This run uses the IHP SG13G2 PDK with a modified .lib file. The gates' delay, capacitance and power values were changed, so the results differ from those of the original IHP SG13G2. The other PDK files (.lef, .gds, wire RC) are unchanged.

<file path="src/rtl/i8080_cmd_ctrl.sv">
// rtl/i8080_cmd_ctrl.sv - i8080 command decoder, window registers and framebuffer write sequencer
module i8080_cmd_ctrl #(
  parameter int H_RES  = 800,
  parameter int V_RES  = 480,
  parameter int ADDR_W = 19
) (
  input  logic              CLK,
  input  logic              RST,
  input  logic              BUS_WR,
  input  logic              BUS_DC,
  input  logic [15:0]       BUS_DATA,
  input  logic              FB_READY,
  output logic              FB_WE,
  output logic [ADDR_W-1:0] FB_ADDR,
  output logic [15:0]       FB_DATA,
  output logic              BUSY,
  output logic              DISP_ON,
  output logic              FRAME_DONE,
  output logic              OVERRUN
);

  typedef enum logic [2:0] {S_IDLE, S_CASET, S_PASET, S_CALC, S_PIXEL} state_t;

  localparam logic [15:0]       H_MAX   = 16'(H_RES - 1);
  localparam logic [15:0]       V_MAX   = 16'(V_RES - 1);
  localparam logic [ADDR_W-1:0] H_RES_A = ADDR_W'(H_RES);

  state_t            state;
  logic [1:0]        idx;
  logic              calc_phase;
  logic              ready_q;
  logic [15:0]       sc, ec, sp, ep, col, row;
  logic              col_ok, row_ok;
  logic [7:0]        sh_start_hi, sh_start_lo, sh_end_hi;
  logic [ADDR_W-1:0] row_base, row_base_top, prod;

  logic              drop, accept, soft_rst;
  logic [15:0]       lim, p_start, p_end, c_start, c_end;

  // A write is dropped only when the port was already stalled last cycle, so a
  // write landing in the cycle FB_READY falls still completes.
  assign BUSY     = (state == S_CALC) | ~FB_READY;
  assign drop     = (state == S_CALC) | (~FB_READY & ~ready_q);
  assign accept   = BUS_WR & ~drop;
  assign soft_rst = accept & ~BUS_DC & (BUS_DATA[7:0] == 8'h01);

  assign lim     = (state == S_CASET) ? H_MAX : V_MAX;
  assign p_start = {sh_start_hi, sh_start_lo};
  assign p_end   = {sh_end_hi, BUS_DATA[7:0]};
  assign c_start = (p_start > lim) ? lim : p_start;
  assign c_end   = (p_end > lim) ? lim : p_end;

  always_ff @(posedge CLK) begin
    ready_q <= FB_READY;
    if (RST || soft_rst) begin
      state        <= S_IDLE;
      idx          <= 2'd0;
      calc_phase   <= 1'b0;
      sc           <= 16'd0;
      ec           <= H_MAX;
      sp           <= 16'd0;
      ep           <= V_MAX;
      col_ok       <= 1'b1;
      row_ok       <= 1'b1;
      col          <= 16'd0;
      row          <= 16'd0;
      row_base     <= '0;
      row_base_top <= '0;
      prod         <= '0;
      sh_start_hi  <= 8'd0;
      sh_start_lo  <= 8'd0;
      sh_end_hi    <= 8'd0;
      FB_WE        <= 1'b0;
      FB_ADDR      <= '0;
      FB_DATA      <= 16'd0;
      DISP_ON      <= 1'b0;
      FRAME_DONE   <= 1'b0;
      OVERRUN      <= 1'b0;
    end else begin
      FB_WE      <= 1'b0;
      FRAME_DONE <= 1'b0;
      if (BUS_WR && drop)
        OVERRUN <= 1'b1;

      if (state == S_CALC) begin
        if (!calc_phase) begin
          prod       <= ADDR_W'(sp) * H_RES_A;
          calc_phase <= 1'b1;
        end else begin
          row_base     <= prod;
          row_base_top <= prod;
          calc_phase   <= 1'b0;
          state        <= S_PIXEL;
        end
      end else if (accept && !BUS_DC) begin
        idx <= 2'd0;
        case (BUS_DATA[7:0])
          8'h2A: state <= S_CASET;
          8'h2B: state <= S_PASET;
          8'h2C: begin
            col        <= sc;
            row        <= sp;
            calc_phase <= 1'b0;
            state      <= S_CALC;
          end
          8'h3C: state <= S_PIXEL;
          8'h29: begin DISP_ON <= 1'b1; state <= S_IDLE; end
          8'h28: begin DISP_ON <= 1'b0; state <= S_IDLE; end
          default: state <= S_IDLE;
        endcase
      end else if (accept) begin
        case (state)
          S_CASET, S_PASET: begin
            idx <= idx + 2'd1;
            case (idx)
              2'd0: sh_start_hi <= BUS_DATA[7:0];
              2'd1: sh_start_lo <= BUS_DATA[7:0];
              2'd2: sh_end_hi   <= BUS_DATA[7:0];
              default: begin
                if (state == S_CASET) begin
                  sc     <= c_start;
                  ec     <= c_end;
                  col_ok <= (c_start <= c_end);
                end else begin
                  sp     <= c_start;
                  ep     <= c_end;
                  row_ok <= (c_start <= c_end);
                end
                state <= S_IDLE;
              end
            endcase
          end
          S_PIXEL: begin
            if (col_ok && row_ok) begin
              FB_WE   <= 1'b1;
              FB_DATA <= BUS_DATA;
              FB_ADDR <= row_base + ADDR_W'(col);
              if (col < ec) begin
                col <= col + 16'd1;
              end else begin
                col <= sc;
                if (row < ep) begin
                  row      <= row + 16'd1;
                  row_base <= row_base + H_RES_A;
                end else begin
                  // Wrap to the window top from the copy taken at the last CALC
                  row        <= sp;
                  row_base   <= row_base_top;
                  FRAME_DONE <= 1'b1;
                end
              end
            end
          end
          default: ;
        endcase
      end
    end
  end

endmodule

</file>
<file path="config.mk">
export PLATFORM = ihp-sg13g2
export DESIGN_NAME = i8080_cmd_ctrl
export DESIGN_NICKNAME = d
export VERILOG_FILES = /design/src/rtl/i8080_cmd_ctrl.sv
export SDC_FILE = /design/constraint.sdc
export NUM_CORES = 1
export LEC_CHECK = 0
export BUFFER_PORTS_ARGS = -buffer_cell sg13g2_buf_2
export CAP_MARGIN = 25
export CORE_MARGIN = 20
export CORE_UTILIZATION = 50
export DETAILED_ROUTE_END_ITERATION = 10
export LIB_FILES = /design/modified/sg13g2_stdcell_typ_1p20V_25C.lib
export PLACE_DENSITY = 0.67
export RECOVER_POWER = 100
export SYNTH_ARGS = -nofsm -noshare
export SYNTH_HDL_FRONTEND = slang
export SYNTH_SLANG_ARGS = --single-unit
</file>
<file path="constraint.sdc">
create_clock -name CLK -period 4.22 [get_ports CLK]
set_input_delay 0.422 -clock CLK [delete_from_list [all_inputs] [get_ports CLK]]
set_output_delay 0.422 -clock CLK [all_outputs]
set_load 0.03 [all_outputs]
</file>
<file path="ihp-sg13g2_excerpts/config.mk">
# Some lines of ihp-sg13g2/config.mk
# The design's config.mk overrides what is set with ?=.
export DONT_USE_CELLS += \
sg13g2_lgcp_1 \
sg13g2_sighold \
sg13g2_slgcp_1 \
sg13g2_dfrbp_2
export CORE_MARGIN ?= 17.5
export PLACE_DENSITY ?= 0.65
export MIN_ROUTING_LAYER    ?= Metal2
export MAX_ROUTING_LAYER    ?= Metal5
</file>
<file path="ihp-sg13g2_excerpts/tech.lef">
# Some lines of ihp-sg13g2/lef/sg13g2_tech.lef
LAYER Metal1
  TYPE ROUTING ;
  DIRECTION HORIZONTAL ;
  PITCH 0.42 ;
  WIDTH 0.16 ;
END Metal1
LAYER Metal2
  TYPE ROUTING ;
  DIRECTION VERTICAL ;
  PITCH 0.48 ;
  WIDTH 0.20 ;
END Metal2
LAYER Metal3
  TYPE ROUTING ;
  DIRECTION HORIZONTAL ;
  PITCH 0.42 ;
  WIDTH 0.20 ;
END Metal3
LAYER Metal4
  TYPE ROUTING ;
  DIRECTION VERTICAL ;
  PITCH 0.48 ;
  WIDTH 0.20 ;
END Metal4
LAYER Metal5
  TYPE ROUTING ;
  DIRECTION HORIZONTAL ;
  PITCH 0.42 ;
  WIDTH 0.20 ;
END Metal5
# Some lines of ihp-sg13g2/lef/sg13g2_stdcell.lef
SITE CoreSite
  CLASS CORE ;
  SIZE 0.48 BY 3.78 ;
END CoreSite
</file>
<file path="ihp-sg13g2_excerpts/setRC.tcl">
# Some lines of ihp-sg13g2/setRC.tcl
# kohm/um and pF/um, for estimates until the routed wires are extracted.
set_layer_rc -layer Metal2 -resistance 2.53519E-03 -capacitance 1.69121E-04
set_layer_rc -layer Metal3 -resistance 1.54329E-03 -capacitance 1.82832E-04
set_layer_rc -layer Metal4 -resistance 6.31424E-04 -capacitance 1.66454E-04
set_layer_rc -layer Metal5 -resistance 6.84051E-04 -capacitance 8.57431E-05
set_wire_rc -signal -resistance 2.07259E-03 -capacitance 1.73072E-04
set_wire_rc -clock -resistance 2.48603E-03 -capacitance 1.44812E-04
</file>
<file path="ihp-sg13g2_excerpts/modified/cells.lib">
/* modified .lib (not the original values) */
/* An excerpt, not the whole library; the values are the modified ones that the flow read. Cells:
   for some kinds of gate, the type with the most instances after synthesis of the first run. Some
   cells of the worst setup path after synthesis of the first run are included. Delay tables are
   given for some arcs of that path, cut to the rows and columns near its slews and loads. Where
   several tables fit an arc's edges, the slowest sets its delay; tables that set no delay on this
   path are left out. The other tables are samples, cut to their first index points. Everything else
   is left out. */
/* /design/modified/sg13g2_stdcell_typ_1p20V_25C.lib (modified) */
library (sg13g2_stdcell_typ_1p20V_25C) {
  delay_model : table_lookup;
  capacitive_load_unit (1,pf);
  leakage_power_unit : "1pW";
  time_unit : "1ns";
  voltage_unit : "1V";
  nom_voltage : 1.2;
  power_lut_template (POWER_7x7ds1) {
    variable_1 : input_transition_time;
    variable_2 : total_output_net_capacitance;
  }
  lu_table_template (TIMING_DELAY_7x7ds1) {
    variable_1 : input_net_transition;
    variable_2 : total_output_net_capacitance;
  }
  power_lut_template (passive_POWER_7x1ds1) {
    variable_1 : input_transition_time;
  }
  cell (sg13g2_a21oi_1) {
    area : 9.072;
    cell_leakage_power : 74.41;
    pin (Y) {
      direction : "output";
      function : "!((A1*A2)+B1)";
      internal_power () {
        related_pin : "B1";
        rise_power (POWER_7x7ds1) {
          index_1 ("0.0186, 0.0966");
          index_2 ("0.001, 0.0234");
          values ( \
            "0.00233707, 0.00280336", \
            "0.00227512, 0.00254401" \
          );
        }
      }
    }
    pin (A1) {
      direction : "input";
      capacitance : 0.00434004;
    }
    pin (A2) {
      direction : "input";
      capacitance : 0.00439127;
    }
    pin (B1) {
      direction : "input";
      capacitance : 0.00414474;
    }
  }
  cell (sg13g2_a221oi_1) {
    area : 14.5152;
    pin (Y) {
      direction : "output";
      function : "!((A1*A2)+(B1*B2)+C1)";
      timing () {
        related_pin : "B1";
        timing_sense : negative_unate;
        timing_type : combinational;
        when : "(A1 * !A2 * B2 * !C1)";
        cell_rise (TIMING_DELAY_7x7ds1) {
          index_1 ("0.0186, 0.0966");
          index_2 ("0.001, 0.0234");
          values ( \
            "0.0763485, 0.236986", \
            "0.097684, 0.26076" \
          );
        }
      }
    }
    pin (A1) {
      direction : "input";
      capacitance : 0.00427183;
    }
    pin (A2) {
      direction : "input";
      capacitance : 0.00432356;
    }
    pin (B1) {
      direction : "input";
      capacitance : 0.00421132;
    }
    pin (B2) {
      direction : "input";
      capacitance : 0.00434965;
    }
    pin (C1) {
      direction : "input";
      capacitance : 0.0041125;
    }
  }
  cell (sg13g2_a22oi_1) {
    area : 10.8486;
    pin (Y) {
      direction : "output";
      function : "!((A1*A2)+(B1*B2))";
      timing () {
        related_pin : "A1";
        timing_sense : negative_unate;
        timing_type : combinational;
        when : "(A2 * B1)";
        cell_fall (TIMING_DELAY_7x7ds1) {
          index_1 ("0.0186, 0.0966, 0.174");
          index_2 ("0.001, 0.0234");
          values ( \
            "0.035591, 0.111736", \
            "0.060869, 0.145367", \
            "0.0771734, 0.175295" \
          );
        }
      }
      timing () {
        related_pin : "B1";
        timing_sense : negative_unate;
        timing_type : combinational;
        when : "(A1 * !A2)";
        cell_rise (TIMING_DELAY_7x7ds1) {
          index_1 ("0.0186, 0.0966");
          index_2 ("0.001, 0.0234, 0.039");
          values ( \
            "0.0456098, 0.151428, 0.223589", \
            "0.0700749, 0.180182, 0.252566" \
          );
        }
      }
    }
    pin (A1) {
      direction : "input";
      capacitance : 0.0044692;
    }
    pin (A2) {
      direction : "input";
      capacitance : 0.00445779;
    }
    pin (B1) {
      direction : "input";
      capacitance : 0.00437453;
    }
    pin (B2) {
      direction : "input";
      capacitance : 0.00434216;
    }
  }
  cell (sg13g2_and2_1) {
    area : 9.072;
    cell_leakage_power : 75.6855;
    pin (X) {
      direction : "output";
      function : "(A*B)";
      timing () {
        related_pin : "A";
        timing_sense : positive_unate;
        timing_type : combinational;
        cell_rise (TIMING_DELAY_7x7ds1) {
          index_1 ("0.0186, 0.0966");
          index_2 ("0.001, 0.0234, 0.039");
          values ( \
            "0.0868497, 0.176957, 0.234208", \
            "0.129018, 0.220401, 0.277552" \
          );
        }
      }
    }
    pin (A) {
      direction : "input";
      capacitance : 0.00333075;
    }
    pin (B) {
      direction : "input";
      capacitance : 0.00332232;
    }
  }
  cell (sg13g2_buf_1) {
    area : 7.2576;
    cell_leakage_power : 102.595;
    pin (X) {
      direction : "output";
      function : "A";
    }
    pin (A) {
      direction : "input";
      capacitance : 0.00258026;
    }
  }
  cell (sg13g2_buf_2) {
    area : 9.072;
    pin (X) {
      direction : "output";
      function : "A";
      timing () {
        related_pin : "A";
        timing_sense : positive_unate;
        timing_type : combinational;
        cell_fall (TIMING_DELAY_7x7ds1) {
          index_1 ("0.0186, 0.0966");
          index_2 ("0.001, 0.0468");
          values ( \
            "0.0512801, 0.102957", \
            "0.0817561, 0.134525" \
          );
        }
      }
    }
    pin (A) {
      direction : "input";
      capacitance : 0.00298596;
    }
  }
  cell (sg13g2_dfrbpq_1) {
    area : 48.9888;
    cell_leakage_power : 342.046;
    pin (Q) {
      direction : "output";
      function : "IQ";
      timing () {
        related_pin : "CLK";
        timing_sense : non_unate;
        timing_type : rising_edge;
        cell_rise (TIMING_DELAY_7x7ds1) {
          index_1 ("0.0186, 0.0966");
          index_2 ("0.001, 0.0234");
          values ( \
            "0.162564, 0.230418", \
            "0.201638, 0.27009" \
          );
        }
      }
    }
    pin (CLK) {
      direction : "input";
      capacitance : 0.00382216;
      internal_power () {
        rise_power (passive_POWER_7x1ds1) {
          index_1 ("0.0186, 0.0966, 0.174");
          values ( \
            "0.00718042, 0.00692933, 0.00694648" \
          );
        }
      }
    }
    pin (D) {
      direction : "input";
      capacitance : 0.00195908;
    }
    pin (RESET_B) {
      direction : "input";
      capacitance : 0.00701959;
    }
    ff (IQ,IQN) {
      clear : "RESET_B'";
      clocked_on : "CLK";
      next_state : "D";
    }
  }
  cell (sg13g2_inv_1) {
    area : 5.4432;
    cell_leakage_power : 74.3438;
    pin (Y) {
      direction : "output";
      function : "!(A)";
      timing () {
        related_pin : "A";
        timing_sense : negative_unate;
        timing_type : combinational;
        cell_rise (TIMING_DELAY_7x7ds1) {
          index_1 ("0.0186, 0.0966");
          index_2 ("0.001, 0.0234, 0.039");
          values ( \
            "0.01748, 0.0721624, 0.108916", \
            "0.0338584, 0.108272, 0.146491" \
          );
        }
      }
    }
    pin (A) {
      direction : "input";
      capacitance : 0.00318287;
    }
  }
  cell (sg13g2_mux2_1) {
    area : 18.144;
    cell_leakage_power : 187.218;
    pin (X) {
      direction : "output";
      function : "(!S*A0)+(S*A1)";
      timing () {
        related_pin : "A0";
        timing_sense : positive_unate;
        timing_type : combinational;
        cell_rise (TIMING_DELAY_7x7ds1) {
          index_1 ("0.0186, 0.0966, 0.174");
          index_2 ("0.001, 0.0234, 0.039");
          values ( \
            "0.0590995, 0.111927, 0.145133", \
            "0.0856657, 0.138743, 0.172021", \
            "0.103744, 0.157489, 0.190874" \
          );
        }
      }
    }
    pin (A0) {
      direction : "input";
      capacitance : 0.00328105;
    }
    pin (A1) {
      direction : "input";
      capacitance : 0.00340384;
    }
    pin (S) {
      direction : "input";
      capacitance : 0.00595937;
    }
  }
  cell (sg13g2_nand2_1) {
    area : 7.2576;
    cell_leakage_power : 64.9965;
    pin (Y) {
      direction : "output";
      function : "!(A*B)";
      internal_power () {
        related_pin : "B";
        rise_power (POWER_7x7ds1) {
          index_1 ("0.0186, 0.0966");
          index_2 ("0.001, 0.0234");
          values ( \
            "0.00117007, 0.00125857", \
            "0.00107857, 0.00117692" \
          );
        }
      }
    }
    pin (A) {
      direction : "input";
      capacitance : 0.00300137;
    }
    pin (B) {
      direction : "input";
      capacitance : 0.00309724;
    }
  }
  cell (sg13g2_nand4_1) {
    area : 10.8864;
    pin (Y) {
      direction : "output";
      function : "!(A*B*C*D)";
      timing () {
        related_pin : "C";
        timing_sense : negative_unate;
        timing_type : combinational;
        cell_rise (TIMING_DELAY_7x7ds1) {
          index_1 ("0.0186, 0.0966");
          index_2 ("0.001, 0.0234");
          values ( \
            "0.0390974, 0.114512", \
            "0.0756873, 0.165663" \
          );
        }
      }
    }
    pin (A) {
      direction : "input";
      capacitance : 0.00298587;
    }
    pin (B) {
      direction : "input";
      capacitance : 0.00313075;
    }
    pin (C) {
      direction : "input";
      capacitance : 0.00315023;
    }
    pin (D) {
      direction : "input";
      capacitance : 0.00311931;
    }
  }
  cell (sg13g2_nor2_1) {
    area : 7.2576;
    cell_leakage_power : 55.5587;
    pin (Y) {
      direction : "output";
      function : "!(A+B)";
      timing () {
        related_pin : "A";
        timing_sense : negative_unate;
        timing_type : combinational;
        cell_rise (TIMING_DELAY_7x7ds1) {
          index_1 ("0.0186, 0.0966");
          index_2 ("0.001, 0.0234, 0.039");
          values ( \
            "0.0356557, 0.146979, 0.223292", \
            "0.055769, 0.173434, 0.250003" \
          );
        }
      }
    }
    pin (A) {
      direction : "input";
      capacitance : 0.00395288;
    }
    pin (B) {
      direction : "input";
      capacitance : 0.00379478;
    }
  }
  cell (sg13g2_o21ai_1) {
    area : 9.072;
    cell_leakage_power : 94.98;
    pin (Y) {
      direction : "output";
      function : "!((A1+A2)*B1)";
      timing () {
        related_pin : "A1";
        timing_sense : negative_unate;
        timing_type : combinational;
        cell_rise (TIMING_DELAY_7x7ds1) {
          index_1 ("0.0186, 0.0966");
          index_2 ("0.001, 0.0234, 0.039");
          values ( \
            "0.0507995, 0.169957, 0.251548", \
            "0.0724647, 0.194584, 0.276391" \
          );
        }
      }
    }
    pin (A1) {
      direction : "input";
      capacitance : 0.00502361;
    }
    pin (A2) {
      direction : "input";
      capacitance : 0.00497749;
    }
    pin (B1) {
      direction : "input";
      capacitance : 0.00478235;
    }
  }
  cell (sg13g2_or2_1) {
    area : 9.072;
    cell_leakage_power : 75.8307;
    pin (X) {
      direction : "output";
      function : "(A+B)";
    }
    pin (A) {
      direction : "input";
      capacitance : 0.00298719;
    }
    pin (B) {
      direction : "input";
      capacitance : 0.00277952;
    }
  }
  cell (sg13g2_or4_1) {
    area : 14.5152;
    pin (X) {
      direction : "output";
      function : "(A+B+C+D)";
      timing () {
        related_pin : "B";
        timing_sense : positive_unate;
        timing_type : combinational;
        cell_fall (TIMING_DELAY_7x7ds1) {
          index_1 ("0.0186, 0.0966");
          index_2 ("0.001, 0.0234");
          values ( \
            "0.21215, 0.313862", \
            "0.243186, 0.345081" \
          );
        }
      }
    }
    pin (A) {
      direction : "input";
      capacitance : 0.0031313;
    }
    pin (B) {
      direction : "input";
      capacitance : 0.00302155;
    }
    pin (C) {
      direction : "input";
      capacitance : 0.00298191;
    }
    pin (D) {
      direction : "input";
      capacitance : 0.00288257;
    }
  }
  cell (sg13g2_tiehi) {
    area : 7.2576;
    cell_leakage_power : 31.3557;
    pin (L_HI) {
      direction : "output";
      function : "1";
    }
  }
  cell (sg13g2_xnor2_1) {
    area : 14.5152;
    cell_leakage_power : 194.767;
    pin (Y) {
      direction : "output";
      function : "!(A^B)";
      timing () {
        related_pin : "A";
        timing_sense : non_unate;
        timing_type : combinational;
        cell_rise (TIMING_DELAY_7x7ds1) {
          index_1 ("0.0186, 0.0966");
          index_2 ("0.001, 0.0234, 0.039");
          values ( \
            "0.041885, 0.14354, 0.212787", \
            "0.0630921, 0.168309, 0.237837" \
          );
        }
      }
    }
    pin (A) {
      direction : "input";
      capacitance : 0.0062964;
    }
    pin (B) {
      direction : "input";
      capacitance : 0.00569891;
    }
  }
}
</file>
# results with the modified .lib
Yosys cells after proc, flatten, opt, wreduce, memory -nomap -nowiden
Cells that the tools add are included.
{"block": "totals", "register_bits": 215, "latchBits": 0, "in_bits": 21, "memories": 0, "word_cells": 150, "out_inout_bits": 40, "mem_bits_ro": 0, "mem_bits_rw": 0}
{"block": "classes", "n_eq_ne": 19, "n_lt_le_gt_ge": 5, "mux": 41, "n_reduce_logical": 37, "div_mod_pow": 0, "n_shift": 0, "add_sub_neg": 5, "n_mul": 1, "bitwise_logic": 18}
{"op": "$mux W16", "count": 15}
{"op": "$mux W19", "count": 8}
{"op": "$eq A8 B6 Y1 const B", "count": 6}
{"op": "$add A16 B1 Y16 const B", "count": 2}
{"op": "$gt A16 B10 Y1", "count": 2}
{"op": "$lt A16 B16 Y1", "count": 2}
{"op": "$reduce_and A5 Y1", "count": 5}
{"op": "$reduce_and A6 Y1", "count": 4}
{"op": "$reduce_bool A2 Y1", "count": 10}
{"op": "$add A19 B10 Y19 const B", "count": 1}
{"op": "$add A19 B16 Y19", "count": 1}
{"op": "$mux W3", "count": 6}
{"op": "$le A16 B16 Y1", "count": 1}
{"op": "$mul A16 B5 Y14 const B", "count": 1}
{"op": "$not A1 Y1", "count": 12}
{"op": "$pmux W3 S4", "count": 1}
{"op": "$mux W10", "count": 1}
{"op": "$eq A8 B1 Y1 const B", "count": 1}
{"op": "$ne A2 B2 Y1 const B", "count": 4}
{"op": "$reduce_or A7 Y1", "count": 1}
{"op": "$eq A3 B2 Y1 const B", "count": 2}
{"op": "$mux W1", "count": 6}
{"op": "$mux W2", "count": 3}
{"op": "$reduce_and A2 Y1", "count": 3}
{"op": "other kinds (20)", "count": 28}

Logic depth before layout (Yosys ltp)
Gate-level depths: netlist of the first run.
{"block": "depth", "depth_word": 9, "mapped_depth": 13, "ltp_nobuf": 10}

Least setup slack after synthesis of the first run
Ideal clock, no wire load.
{"block": "synth_path", "path_kind": "input to register", "start": "in BUS_DATA[5]", "end": "reg col_ok", "path_stages": 13, "t_required_ns": 4.089, "n_path_buf": 3, "slack_ns": 2.289, "setup_ns": 0.131, "arrival_ns": 1.800, "cell_sequence": "buf_2 -> nand4_1 -> a22oi_1 -> buf_4 -> or3_1 -> buf_2 -> or4_1 -> a221oi_1 -> or2_1 -> nand4_1 -> nand3_1 -> a22oi_1 -> a22oi_1"}
{"block": "synth_via", "elab_chain_len": 3, "word_cells_on_any_way": 6, "classes_between": "2 x order compare; 1 x eq/ne; 1 x mux; 1 x bitwise; 1 x reduce/logical"}
{"item": "from (decl)", "line": "11", "source": "input logic [15:0] BUS_DATA,"}
{"item": "$gt A16 B10 Y1 / $eq A8 B1 Y1 (equally long branches)", "line": "51, 45"}
{"item": "$mux W16 / $and A1 B1 Y1 (equally long branches)", "line": "51, 45"}
{"item": "$le A16 B16 Y1 / $logic_or A1 B1 Y1 (equally long branches)", "line": "123, 55"}
{"item": "to (signal assigned)", "line": "123", "source": "col_ok <= (c_start <= c_end);"}
{"item": "to (decl)", "line": "33", "source": "logic col_ok, row_ok;"}
Parallel ways exist; a longest one is shown, timed or not.
A chain may end at the register's enable or synchronous reset.

Final worst setup path of the first run
{"block": "layout_path", "start": "reg state[2]", "end": "reg FB_ADDR[5]"}
{"block": "layout_via", "elab_chain_len": 7, "word_cells_on_any_way": 12, "classes_between": "2 x eq/ne; 7 x bitwise; 3 x reduce/logical"}
{"item": "from (decl)", "line": "28", "source": "state_t state;"}
{"item": "from (signal assigned)", "line": "56", "source": "state <= S_IDLE;"}
{"item": "from (signal assigned)", "line": "93", "source": "state <= S_PIXEL;"}
{"item": "from (signal assigned)", "line": "98", "source": "8'h2A: state <= S_CASET;"}
{"item": "$eq A3 B2 Y1", "line": "43, 85"}
{"item": "$or A1 B1 Y1", "line": "43", "source": "assign drop = (state == S_CALC) | (~FB_READY & ~ready_q);"}
{"item": "$not A1 Y1", "line": "44", "source": "assign accept = BUS_WR & ~drop;"}
{"item": "$and A1 B1 Y1", "line": "44"}
{"item": "$and A1 B1 Y1 / $logic_and A1 B1 Y1 (equally long branches)", "line": "45, 95"}
{"item": "$and A1 B1 Y1 / $not A1 Y1 (equally long branches)"}
{"item": "$logic_or A1 B1 Y1 / $reduce_and A5 Y1 (equally long branches)"}
{"item": "to (signal assigned)", "line": "137", "source": "FB_ADDR <= row_base + ADDR_W'(col);"}
{"item": "to (decl)", "line": "14", "source": "output logic [ADDR_W-1:0] FB_ADDR,"}
Parallel ways exist; a longest one is shown, timed or not.

Use of the excerpt's cells after synthesis of the first run
{"lib_cell": "nand2_1", "count": 234, "area_um2": 1698.3}
{"lib_cell": "dfrbpq_1", "count": 186, "area_um2": 9111.9}
{"lib_cell": "a21oi_1", "count": 177, "area_um2": 1605.7}
{"lib_cell": "nor2_1", "count": 147, "area_um2": 1066.9}
{"lib_cell": "o21ai_1", "count": 112, "area_um2": 1016.1}
{"lib_cell": "buf_1", "count": 88, "area_um2": 638.7}
{"lib_cell": "xnor2_1", "count": 53, "area_um2": 769.3}
{"lib_cell": "inv_1", "count": 45, "area_um2": 244.9}
{"lib_cell": "a22oi_1", "count": 36, "area_um2": 390.5}
{"lib_cell": "buf_2", "count": 31, "area_um2": 281.2}
{"lib_cell": "and2_1", "count": 26, "area_um2": 235.9}
{"lib_cell": "a221oi_1", "count": 17, "area_um2": 246.8}
{"lib_cell": "mux2_1", "count": 14, "area_um2": 254.0}
{"lib_cell": "nand4_1", "count": 14, "area_um2": 152.4}
{"lib_cell": "or2_1", "count": 13, "area_um2": 117.9}
{"lib_cell": "or4_1", "count": 7, "area_um2": 101.6}
{"lib_cell": "tiehi", "count": 1, "area_um2": 7.3}
{"lib_cell": "types not in the excerpt (23)", "count": 266, "area_um2": 2892.2}
{"lib_cell": "all cells", "count": 1467, "area_um2": 20831.6}

Cell delays on the worst setup path before layout of the first run
Ideal clock, no wire load.
{"block": "synth_path_start", "path_kind": "input to register", "port_arrival_ns": 0.4220}
{"lib_cell": "buf_2", "arc": "A to X", "edges": "fall to fall", "input_transition_ns": 0.0000, "load_cap_pF": 0.0308, "cell_delay_ns": 0.0775}
{"lib_cell": "nand4_1", "arc": "C to Y", "edges": "fall to rise", "input_transition_ns": 0.0492, "load_cap_pF": 0.0046, "cell_delay_ns": 0.0664}
{"lib_cell": "a22oi_1", "arc": "B1 to Y", "edges": "rise to fall", "input_transition_ns": 0.0538, "load_cap_pF": 0.0040, "cell_delay_ns": 0.0514}
{"lib_cell": "buf_4", "arc": "A to X", "edges": "fall to fall", "input_transition_ns": 0.0441, "load_cap_pF": 0.0299, "cell_delay_ns": 0.0796}
{"lib_cell": "or3_1", "arc": "B to X", "edges": "fall to fall", "input_transition_ns": 0.0320, "load_cap_pF": 0.0029, "cell_delay_ns": 0.1631}
{"lib_cell": "buf_2", "arc": "A to X", "edges": "fall to fall", "input_transition_ns": 0.0404, "load_cap_pF": 0.0352, "cell_delay_ns": 0.0986}
{"lib_cell": "or4_1", "arc": "B to X", "edges": "fall to fall", "input_transition_ns": 0.0550, "load_cap_pF": 0.0042, "cell_delay_ns": 0.2413}
{"lib_cell": "a221oi_1", "arc": "B1 to Y", "edges": "fall to rise", "input_transition_ns": 0.0539, "load_cap_pF": 0.0067, "cell_delay_ns": 0.1274}
{"lib_cell": "or2_1", "arc": "B to X", "edges": "rise to rise", "input_transition_ns": 0.1236, "load_cap_pF": 0.0030, "cell_delay_ns": 0.1168}
{"lib_cell": "nand4_1", "arc": "A to Y", "edges": "rise to fall", "input_transition_ns": 0.0316, "load_cap_pF": 0.0060, "cell_delay_ns": 0.1185}
{"lib_cell": "nand3_1", "arc": "C to Y", "edges": "fall to rise", "input_transition_ns": 0.1233, "load_cap_pF": 0.0044, "cell_delay_ns": 0.0944}
{"lib_cell": "a22oi_1", "arc": "A1 to Y", "edges": "rise to fall", "input_transition_ns": 0.0675, "load_cap_pF": 0.0084, "cell_delay_ns": 0.0782}
{"lib_cell": "a22oi_1", "arc": "B1 to Y", "edges": "fall to rise", "input_transition_ns": 0.0643, "load_cap_pF": 0.0020, "cell_delay_ns": 0.0645}
{"block": "synth_capture", "arrival_ns": 1.7998, "t_required_ns": 4.0893, "slack_ns": 2.2895}

# results with the modified .lib
==> reports/results.ini, run 1 <==
[status]
outcome = finished with violations
violations = max-fanout violations

[clock_tree]
htree_num_levels = 5
cts_made_buffers = 49
clockBufferDepth = 3
cts_resized = 0
tritoncts = done
cts_setup_buffers = 0
clkSinkCount = 186
clk_latency_ns = 0.33
clk_pin_slew_worst_paths_ns = 0.03
root_buffer = buf_8
cts-hold-fix-buffers = 0

[floorplanning]
pin_count = 61
core_um2 = 40800
taps = 0
die-height_um = 244
fp-row-count = 53
fp.dieArea_um2 = 59600
die_x_um = 244
start_util_pct = 51.1

[drt]
wl_per_cell_um = 23.6
first_iter_violations = 540
avgViaCountPerCell = 5.97
drt-pass1-iter-count = 5
vias = 10500
drc = 0
wirelength_um = 41400
ant_nets = 0

[critical_path]
worst_r2r_endpoint = FB_ADDR[5]
cp-end-kind = flip-flop
cp-start-kind = flip-flop
worst-r2r-setup-slack_ns = 1.70
worst-endpoint-required_ns = 4.42
r2r_cells = 12
path_class = reg2reg
cp_slowest_cell = nor3_1
crit_path_frequent_cell = buf_1
startpoint = state[2]
crit_chain = nand2b_1 -> nor2_1 -> nor3_1 -> nand2_1 -> nor3_1 -> or2_1 -> buf_1 -> buf_1 -> buf_1 -> buf_1 -> buf_1 -> nor3_1
cp.arrival_ns = 2.72
r2r_start = state[2]
crit_end = FB_ADDR[5]
crit_fanout = 7
slowest_delay_ns = 0.33

[logic_synthesis]
ys_seq_area_share_pct = 43.7
synth_area_um2 = 20800
syn_area_per_cell_um2 = 14.2
ys_types = 40
ys_ff_latch = 186
yosys_warnings = 1
synthCells = 1467
ys.flop_type = dfrbpq_1

[final_layout]
fin_nets = 1769
seqCellArea_um2 = 9110
multi_input_comb_area_um2 = 10300
num-fill-cells = 2252
finish.instance_area_um2 = 23900
n_antenna_cell = 0
area_delta_synth_final_pct = 14.8
drive_gt1_share_pct = 5.08

[hold_path]
holdPathStages = 1
hold_path_class = in2reg

[placed_design]
port-buffer-count = 60
place.gp.congestion = 0.526
post-dp-hpwl_um = 32000
postPlaceCellArea_um2 = 22400
place_ws_ns = 1.63

[sta]
setup_viol = 0
finalHoldViolCount = 0
fin_ws_ns = 1.70
finClkSkew_ns = 0.0108
maxSlewViolCount = 0
drv_fanout = 1
post-route-min-period_ns = 2.52
finalSetupTns_ns = 0
worst_pin_slew_ns = 0.614
max_freq_mhz = 396
rsz0062_at_grt = no
slew_headroom_pct = 75.5
period_share_pct = 59.8

[power]
total_power_mw = 3.19
powerDensity_nw_per_um2 = 133
ir_drop_uv = 2970
p_leak_nw = 686

[grt]
grt.total_usage_pct = 9.26
antenna_found_initial = 0
grt_max_degree = 17
grt.overflow.total = 0
grt_pass1_wl_um = 65800
grt_pass1_vias = 10300

[run]
max_cap_violations = 0

routing by layer:
layer   wire (µm)  vias to the layer above  track usage (%)
Metal4       1350                        7            0.192
Metal1          -                     5468                -
Metal2      21400                     4748             22.6
Metal5         98                        -                0
Metal3      18600                      239             15.1
power by group:
part           total [mW]  switching, mW  internal (mW)
Sequential           1.54       0.000523           1.54
Clock                1.56          0.672          0.883
Combinational      0.0952         0.0800         0.0151
Total                3.19          0.753           2.44
flip-flops by register name, indices dropped and copies added (netlist names), 2 cells and up:
name / count
sh_start_lo: 8
FB_DATA: 16
row_base_top: 14
sc: 10
col: 16
row_base: 14
ec: 10
ep: 10
FB_ADDR: 19
sp: 10
sh_end_hi: 8
row: 16
idx: 2
state: 3
sh_start_hi: 8
prod: 14
how the worst min path moves through the flow:
stage	startpoint	end	slack, ns
finish	FB_READY	ready_q	0.22
global route	FB_READY	ready_q	0.17
CTS	FB_READY	ready_q	0.16
detailed placement	OVERRUN	OVERRUN	0.28
global placement	OVERRUN	OVERRUN	0.28
floorplan	row_ok	row_ok	0.28
critical path, delay by kind of cell (launching register included):
| kind | cells | cell delay (ns) |
|---|---|---|
| DFF | 1 | 0.23 |
| buffers and inverters | 5 | 0.87 |
| and+or+nand+nor | 7 | 1.29 |
layout by cell type, fill, tap and decap left out, types with 14 or more instances in the layout:
| cell type | count |
|---|---|
| tiehi | 186 |
| nand2b_1 | 51 |
| buf_2 | 20 |
| o21ai_1 | 112 |
| nand3_1 | 35 |
| nor2_1 | 148 |
| inv_1 | 45 |
| a21oi_1 | 177 |
| a21o_1 | 15 |
| buf_1 | 154 |
| nor2b_1 | 33 |
| xnor2_1 | 53 |
| dfrbpq_1 | 186 |
| buf_8 | 33 |
| a221oi_1 | 17 |
| mux2_1 | 14 |
| nor3_1 | 50 |
| xor2_1 | 15 |
| nand2_1 | 234 |
| buf_16 | 16 |
| nand4_1 | 14 |
| and2_1 | 27 |
| a22oi_1 | 36 |
metrics by stage:
step / hold WS, ns / util (%) / std cells
after floorplan: 0.276 / - / 1652
after global placement: 0.284 / 55.0 / 1697
after detailed placement: 0.283 / 55.0 / 1697
after CTS: 0.161 / 58.9 / 1752
after global routing: 0.173 / 58.6 / 1752
final: 0.218 / 58.6 / 1752
cell usage after synthesis (14+ instances only):
master | n | share of area, %
nand2_1 | 234 | 8.2
dfrbpq_1 | 186 | 44
a21oi_1 | 177 | 7.7
nor2_1 | 147 | 5.1
o21ai_1 | 112 | 4.9
buf_1 | 88 | 3.1
xnor2_1 | 53 | 3.7
nand2b_1 | 50 | 2.2
nor3_1 | 49 | 2.1
inv_1 | 45 | 1.2
a22oi_1 | 36 | 1.9
nand3_1 | 35 | 1.5
nor2b_1 | 32 | 1.4
buf_2 | 31 | 1.4
and2_1 | 26 | 1.1
a221oi_1 | 17 | 1.2
a21o_1 | 15 | 0.91
xor2_1 | 15 | 1.0
mux2_1 | 14 | 1.2
nand4_1 | 14 | 0.73
kinds of logic after synthesis:
family,Yosys count,synth area share (%)
flops,186,43.7
simple gates,664,26.9
buf+inv,175,6.65
xor+xnor,68,4.74
mux,14,1.22
other cells,1,0.0348
compound gates,359,16.7
area by class of cell:
class                      count  share of cell area, %
sequential                   186                   38.1
tie                          186                   5.65
inverter                      46                   1.05
clock buffer                  55                   6.65
multi-input combinational   1105                   43.1
timing repair buffer         174                   5.43
(Power assumes the default switching activity.)
==> run 2, diff against run 1 <==
- ABC_AREA: default -> 1
- PLACE_DENSITY: 0.67 -> 0.68
- clock period: 4.22 -> 2.4 ns (I/O delays scaled with it)
# results with the modified .lib
==> reports/results.ini, run 2 <==
[sta]
maxSlewViolCount = 0
setup_viol = 0
finClkSkew_ns = 0.00868
finalSetupTns_ns = 0
period_share_pct = 89.2
post-route-min-period_ns = 2.14
drv_fanout = 1
slew_headroom_pct = 83.5
rsz0062_at_grt = no
max_freq_mhz = 467
finalHoldViolCount = 0
worst_pin_slew_ns = 0.415

[logic_synthesis]
synthCells = 1299
synth_area_leaders = dfrbpq_1, a21oi_1, o21ai_1, nor2_1, inv_1
ys_types = 34
yosysTopAreaCell = dfrbpq_1
synth.most_common_cell = a21oi_1
yosys_warnings = 1
synth_area_um2 = 18900
ys.flop_type = dfrbpq_1
ys_seq_area_share_pct = 48.3
netlist.area_leader.share_pct = 48.3
syn_area_per_cell_um2 = 14.5
ys_ff_latch = 186
synthTopCellsByCount = a21oi_1, dfrbpq_1, o21ai_1

[critical_path]
cp-start-kind = flip-flop
crit_fanout = 7
slowest_delay_ns = 0.24
cp-end-kind = flip-flop
crit_chain = inv_2 -> nor2_1 -> inv_2 -> nor2_2 -> inv_4 -> o21ai_1 -> nor2b_1 -> inv_1 -> nor2_2 -> buf_1 -> inv_1 -> nor3_1 -> nor2_1 -> buf_1 -> buf_1 -> buf_1 -> o21ai_1 -> a21oi_1
crit_buf_inv = 9
worst-r2r-setup-slack_ns = 0.26
cp_slowest_cell = dfrbpq_1
worst-endpoint-required_ns = 2.60
cp.arrival_ns = 2.34
worst_path_dominant_cell_family = buffers and inverters
path_class = reg2reg
crit_path_frequent_cell = buf_1

[final_layout]
fin_nets = 1634
area_delta_synth_final_pct = 17.4
layout_common_cells = a21oi_1, dfrbpq_1, tiehi
regMostFlops = FB_ADDR
seqCellArea_um2 = 9110
multi_input_comb_area_um2 = 7960
num-fill-cells = 2064
n_antenna_cell = 0
layout_commonest_cell = a21oi_1
largest_reg_flops = 19
drive_gt1_share_pct = 7.79
utilization_pct = 60.5

[status]
violations = max-fanout violations
outcome = finished with violations

[clock_tree]
htree_num_levels = 5
clk_pin_slew_worst_paths_ns = 0.03
clkSinkCount = 186
cts-hold-fix-buffers = 0
cts_setup_buffers = 0
tritoncts = done
cts_made_buffers = 49
clockBufferDepth = 3
clk_latency_ns = 0.32
root_buffer = buf_8
cts_resized = 0

[floorplanning]
fp.dieArea_um2 = 54900
start_util_pct = 51.5
fp-row-count = 50
pin_count = 61
taps = 0
die-height_um = 234
core_um2 = 36700
die_x_um = 234

[hold_path]
hold_path_class = in2reg

[drt]
wirelength_um = 35700
highest_layer = Metal4
vias = 8897
avgViaCountPerCell = 5.50
ant_nets = 0
wl_metal4_um = 831
drt-pass1-iter-count = 5
wl_metal3_um = 16200
wl_metal2_um = 18700
wl_per_cell_um = 22.1
drc = 0
first_iter_violations = 356

[placed_design]
post-dp-hpwl_um = 28100
place.gp.congestion = 0.490
port-buffer-count = 60

[grt]
grt_pass1_wl_um = 56500
grt.overflow.total = 0
grt_pass1_vias = 8947
antenna_found_initial = 0
grt_max_degree = 17
grt.total_usage_pct = 8.69

[run]
max_cap_violations = 0

[power]
p_leak_nw = 598
powerDensity_nw_per_um2 = 253
ir_drop_uv = 5610

-- run 2: cell count changes after synthesis, moves of 20 or more --
cell | previous run | this run
nand2_1 | 234 | 56
inv_1 | 45 | 173
o21ai_1 | 112 | 180
buf_1 | 88 | 37
nand2b_1 | 50 | 8
nand3_1 | 35 | 7
and2_1 | 26 | 1
nor2_1 | 147 | 167
-- run 2: power breakdown --
part	total, mW	switching (mW)	internal, mW
logic	0.186	0.158	0.0275
clock network	2.71	1.16	1.55
registers	2.71	0.00116	2.70
total	5.60	1.31	4.28
-- run 2: kinds of logic after synthesis --
kind of cell           synth area share [%]
AO/OA/AOI/OAI                          20.4
XOR/XNOR                               4.92
flip-flops                             48.3
other                                0.0384
buffers and inverters                  9.40
AND/OR/NAND/NOR                        16.9
-- run 2: routing by layer --
metal,vias to the layer above,global-route usage (%)
Metal1,4860,-
Metal5,-,0
Metal2,3893,21.3
Metal4,0,0.0480
Metal3,144,14.2
-- run 2: cell type report --
type / count / share of cell area [%]
inverter: 188 / 4.77
sequential: 186 / 41.1
tie: 186 / 6.09
multi-input combinational: 855 / 35.9
clock buffer: 55 / 7.18
timing repair buffer: 147 / 4.98
-- run 2: per-stage QoR --
step / area, µm² / total power, mW / cells / hold WS [ns] / setup slack (ns)
3_5_place_dp: 20700 / 2.91 / 1562 / 0.272 / 0.355
2_1_floorplan: 20200 / 2.86 / 1484 / 0.259 / 0.745
6_report: 22200 / 5.60 / 1617 / 0.0563 / 0.258
5_1_grt: 22200 / 5.78 / 1617 / 0.0475 / 0.0880
3_3_place_gp: 20700 / 2.91 / 1562 / 0.271 / 0.410
4_1_cts: 22300 / 5.63 / 1617 / 0.0251 / 0.324
-- run 2: final timing paths --
path	from	endpoint	cells past startpoint
setup / recovery	state[0]	sh_start_hi[4]	18
hold reg to reg	row[15]	row[15]	2
setup reg to reg	state[0]	sh_start_hi[4]	18
hold / removal	FB_READY	ready_q	1
==> run 3, diff against run 2 <==
- clock period: 2.4 -> 2.2 ns (I/O delays scaled with it)
# results with the modified .lib
==> reports/results.ini, run 3 (synthesis results as in run 2) <==
[grt]
grt_pass1_wl_um = 57500
metal3_usage_pct = 14.6
grt_pass1_vias = 9343
busiest_layer = Metal2
antenna_found_initial = 0
grt_use_metal2_pct = 21.2
grt.total_usage_pct = 8.80
grt_max_degree = 17
metal4_usage_pct = 0
grt.overflow.total = 0

[power]
internal_power_mw = 4.68
ir_drop_uv = 10100
powerDensity_nw_per_um2 = 276
p_sw_share_pct = 23.7
clkPwrFrac_pct = 48.5
p_leak_nw = 599
p_switching_mw = 1.45
p_seq_share_pct = 48.1
comb_power_share_pct = 3.4

[critical_path]
path_class = reg2reg
r2r_cells = 15
slowest_delay_ns = 0.25
cp-start-kind = flip-flop
cp-end-kind = flip-flop
worst-r2r-setup-slack_ns = 0.22
crit_chain = inv_1 -> nor3_2 -> o21ai_1 -> a21oi_2 -> nand2b_1 -> inv_1 -> nand2_1 -> a21oi_1 -> nand4_1 -> nor2b_1 -> a21oi_1 -> nor2_2 -> nor2b_1 -> nor2b_2 -> o21ai_1
worst-endpoint-required_ns = 2.40
r2r_start = state[0]
worst_path_dominant_cell_family = simple AND/OR/NAND/NOR gates
crit_fanout = 7
cp_slowest_cell = nand2b_1
cp.arrival_ns = 2.18
crit_buf_inv = 2
worst_r2r_endpoint = row_ok

[status]
violations = max-fanout violations
outcome = finished with violations

[final_layout]
layout_commonest_cell = a21oi_1
largest_reg_flops = 19
finish.instance_area_um2 = 22200
n_antenna_cell = 0
num-fill-cells = 2035
drive_gt1_share_pct = 7.08
layout_common_cells = a21oi_1, dfrbpq_1, tiehi
area_delta_synth_final_pct = 17.6
regMostFlops = FB_ADDR
fin_nets = 1642

[drt]
wl_metal3_um = 16400
drt-pass1-iter-count = 5
avgViaCountPerCell = 5.54
first_iter_violations = 363
wirelength_um = 35900
drc = 0
wl_per_cell_um = 22.1
vias = 8999
ant_nets = 0
wl_metal4_um = 770
wl_metal2_um = 18700

[placed_design]
port-buffer-count = 60
postPlaceCellArea_um2 = 20800
post-dp-hpwl_um = 28200
place.gp.congestion = 0.485

[sta]
maxSlewViolCount = 0
worst_pin_slew_ns = 0.408
drv_fanout = 1
finClkSkew_ns = 0.00684
post-route-min-period_ns = 1.98
slew_headroom_pct = 83.7
finalSetupTns_ns = 0
period_share_pct = 90.1
finalHoldViolCount = 0
max_freq_mhz = 504
setup_viol = 0
rsz0062_at_grt = no

[run]
max_cap_violations = 0

[floorplanning]
start_util_pct = 51.5
die-height_um = 234
core_um2 = 36700
fp.dieArea_um2 = 54900
taps = 0
fp-row-count = 50
die_x_um = 234
pin_count = 61

[hold_path]
holdPathStages = 3
min_from = BUS_DATA[15]
hold_path_class = in2reg
hold_end = FB_DATA[15]

[clock_tree]
clk_pin_slew_worst_paths_ns = 0.03
cts_made_buffers = 49
tritoncts = done
clk_latency_ns = 0.32
clkSinkCount = 186
cts_resized = 0
htree_num_levels = 5
clockBufferDepth = 3
cts-hold-fix-buffers = 1
cts_setup_buffers = 0
root_buffer = buf_8

==> run 3: per-stage QoR <==
step / util, % / hold slack, ns / power [mW] / setup slack [ns] / std cells
3_5_place_dp: 56.7 / 0.271 / 3.18 / 0.257 / 1569
4_1_cts: 61.1 / 0.0460 / 6.16 / 0.250 / 1625
3_3_place_gp: 56.7 / 0.271 / 3.18 / 0.327 / 1569
5_1_grt: 60.6 / 0.0481 / 6.33 / 0.0338 / 1625
2_1_floorplan: - / 0.254 / 3.12 / 0.545 / 1484
6_report: 60.6 / 0.0759 / 6.13 / 0.217 / 1625
==> run 3: how the worst max path moves through the flow <==
stage / from / to / slack [ns] / depth (start not counted)
after global routing: state[0] / row[3] / 0.03 / 18
after global placement: col[5] / FB_ADDR[17] / 0.33 / 16
after detailed placement: state[0] / row_ok / 0.26 / 15
final: state[0] / row_ok / 0.22 / 15
after CTS: state[2] / row_ok / 0.25 / 14
after floorplan: sp[1] / prod[18] / 0.55 / 20
==> run 3: power by group through the flow <==
stage	clock, mW	sequential [mW]	combinational, mW
3_5_place_dp	0	2.98	0.201
5_1_grt	3.15	2.95	0.229
4_1_cts	3.01	2.95	0.203
3_3_place_gp	0	2.98	0.201
6_report	2.97	2.95	0.205
2_1_floorplan	0	2.98	0.145
==> run 3: tightest hold or removal path, stage by stage <==
cell,delay [ns]
buf_2,0.05
o21ai_1,0.07
a21oi_1,0.02
==> run 3: metal layers <==
| layer | up-vias | part of all wire, % |
|---|---|---|
| Metal5 | - | 0.039 |
| Metal4 | 2 | 2.1 |
| Metal3 | 147 | 46 |
| Metal2 | 3970 | 52 |
| Metal1 | 4880 | - |
==> run 3: area by class of cell <==
| type | instances | area [µm²] | area share (%) |
|---|---|---|---|
| Clock buffer | 55 | 1590 | 7.17 |
| Sequential cell | 186 | 9110 | 41.0 |
| Multi-Input combinational cell | 855 | 7930 | 35.7 |
| Timing Repair Buffer | 155 | 1170 | 5.27 |
| Inverter | 188 | 1050 | 4.74 |
| Tie cell | 186 | 1350 | 6.08 |
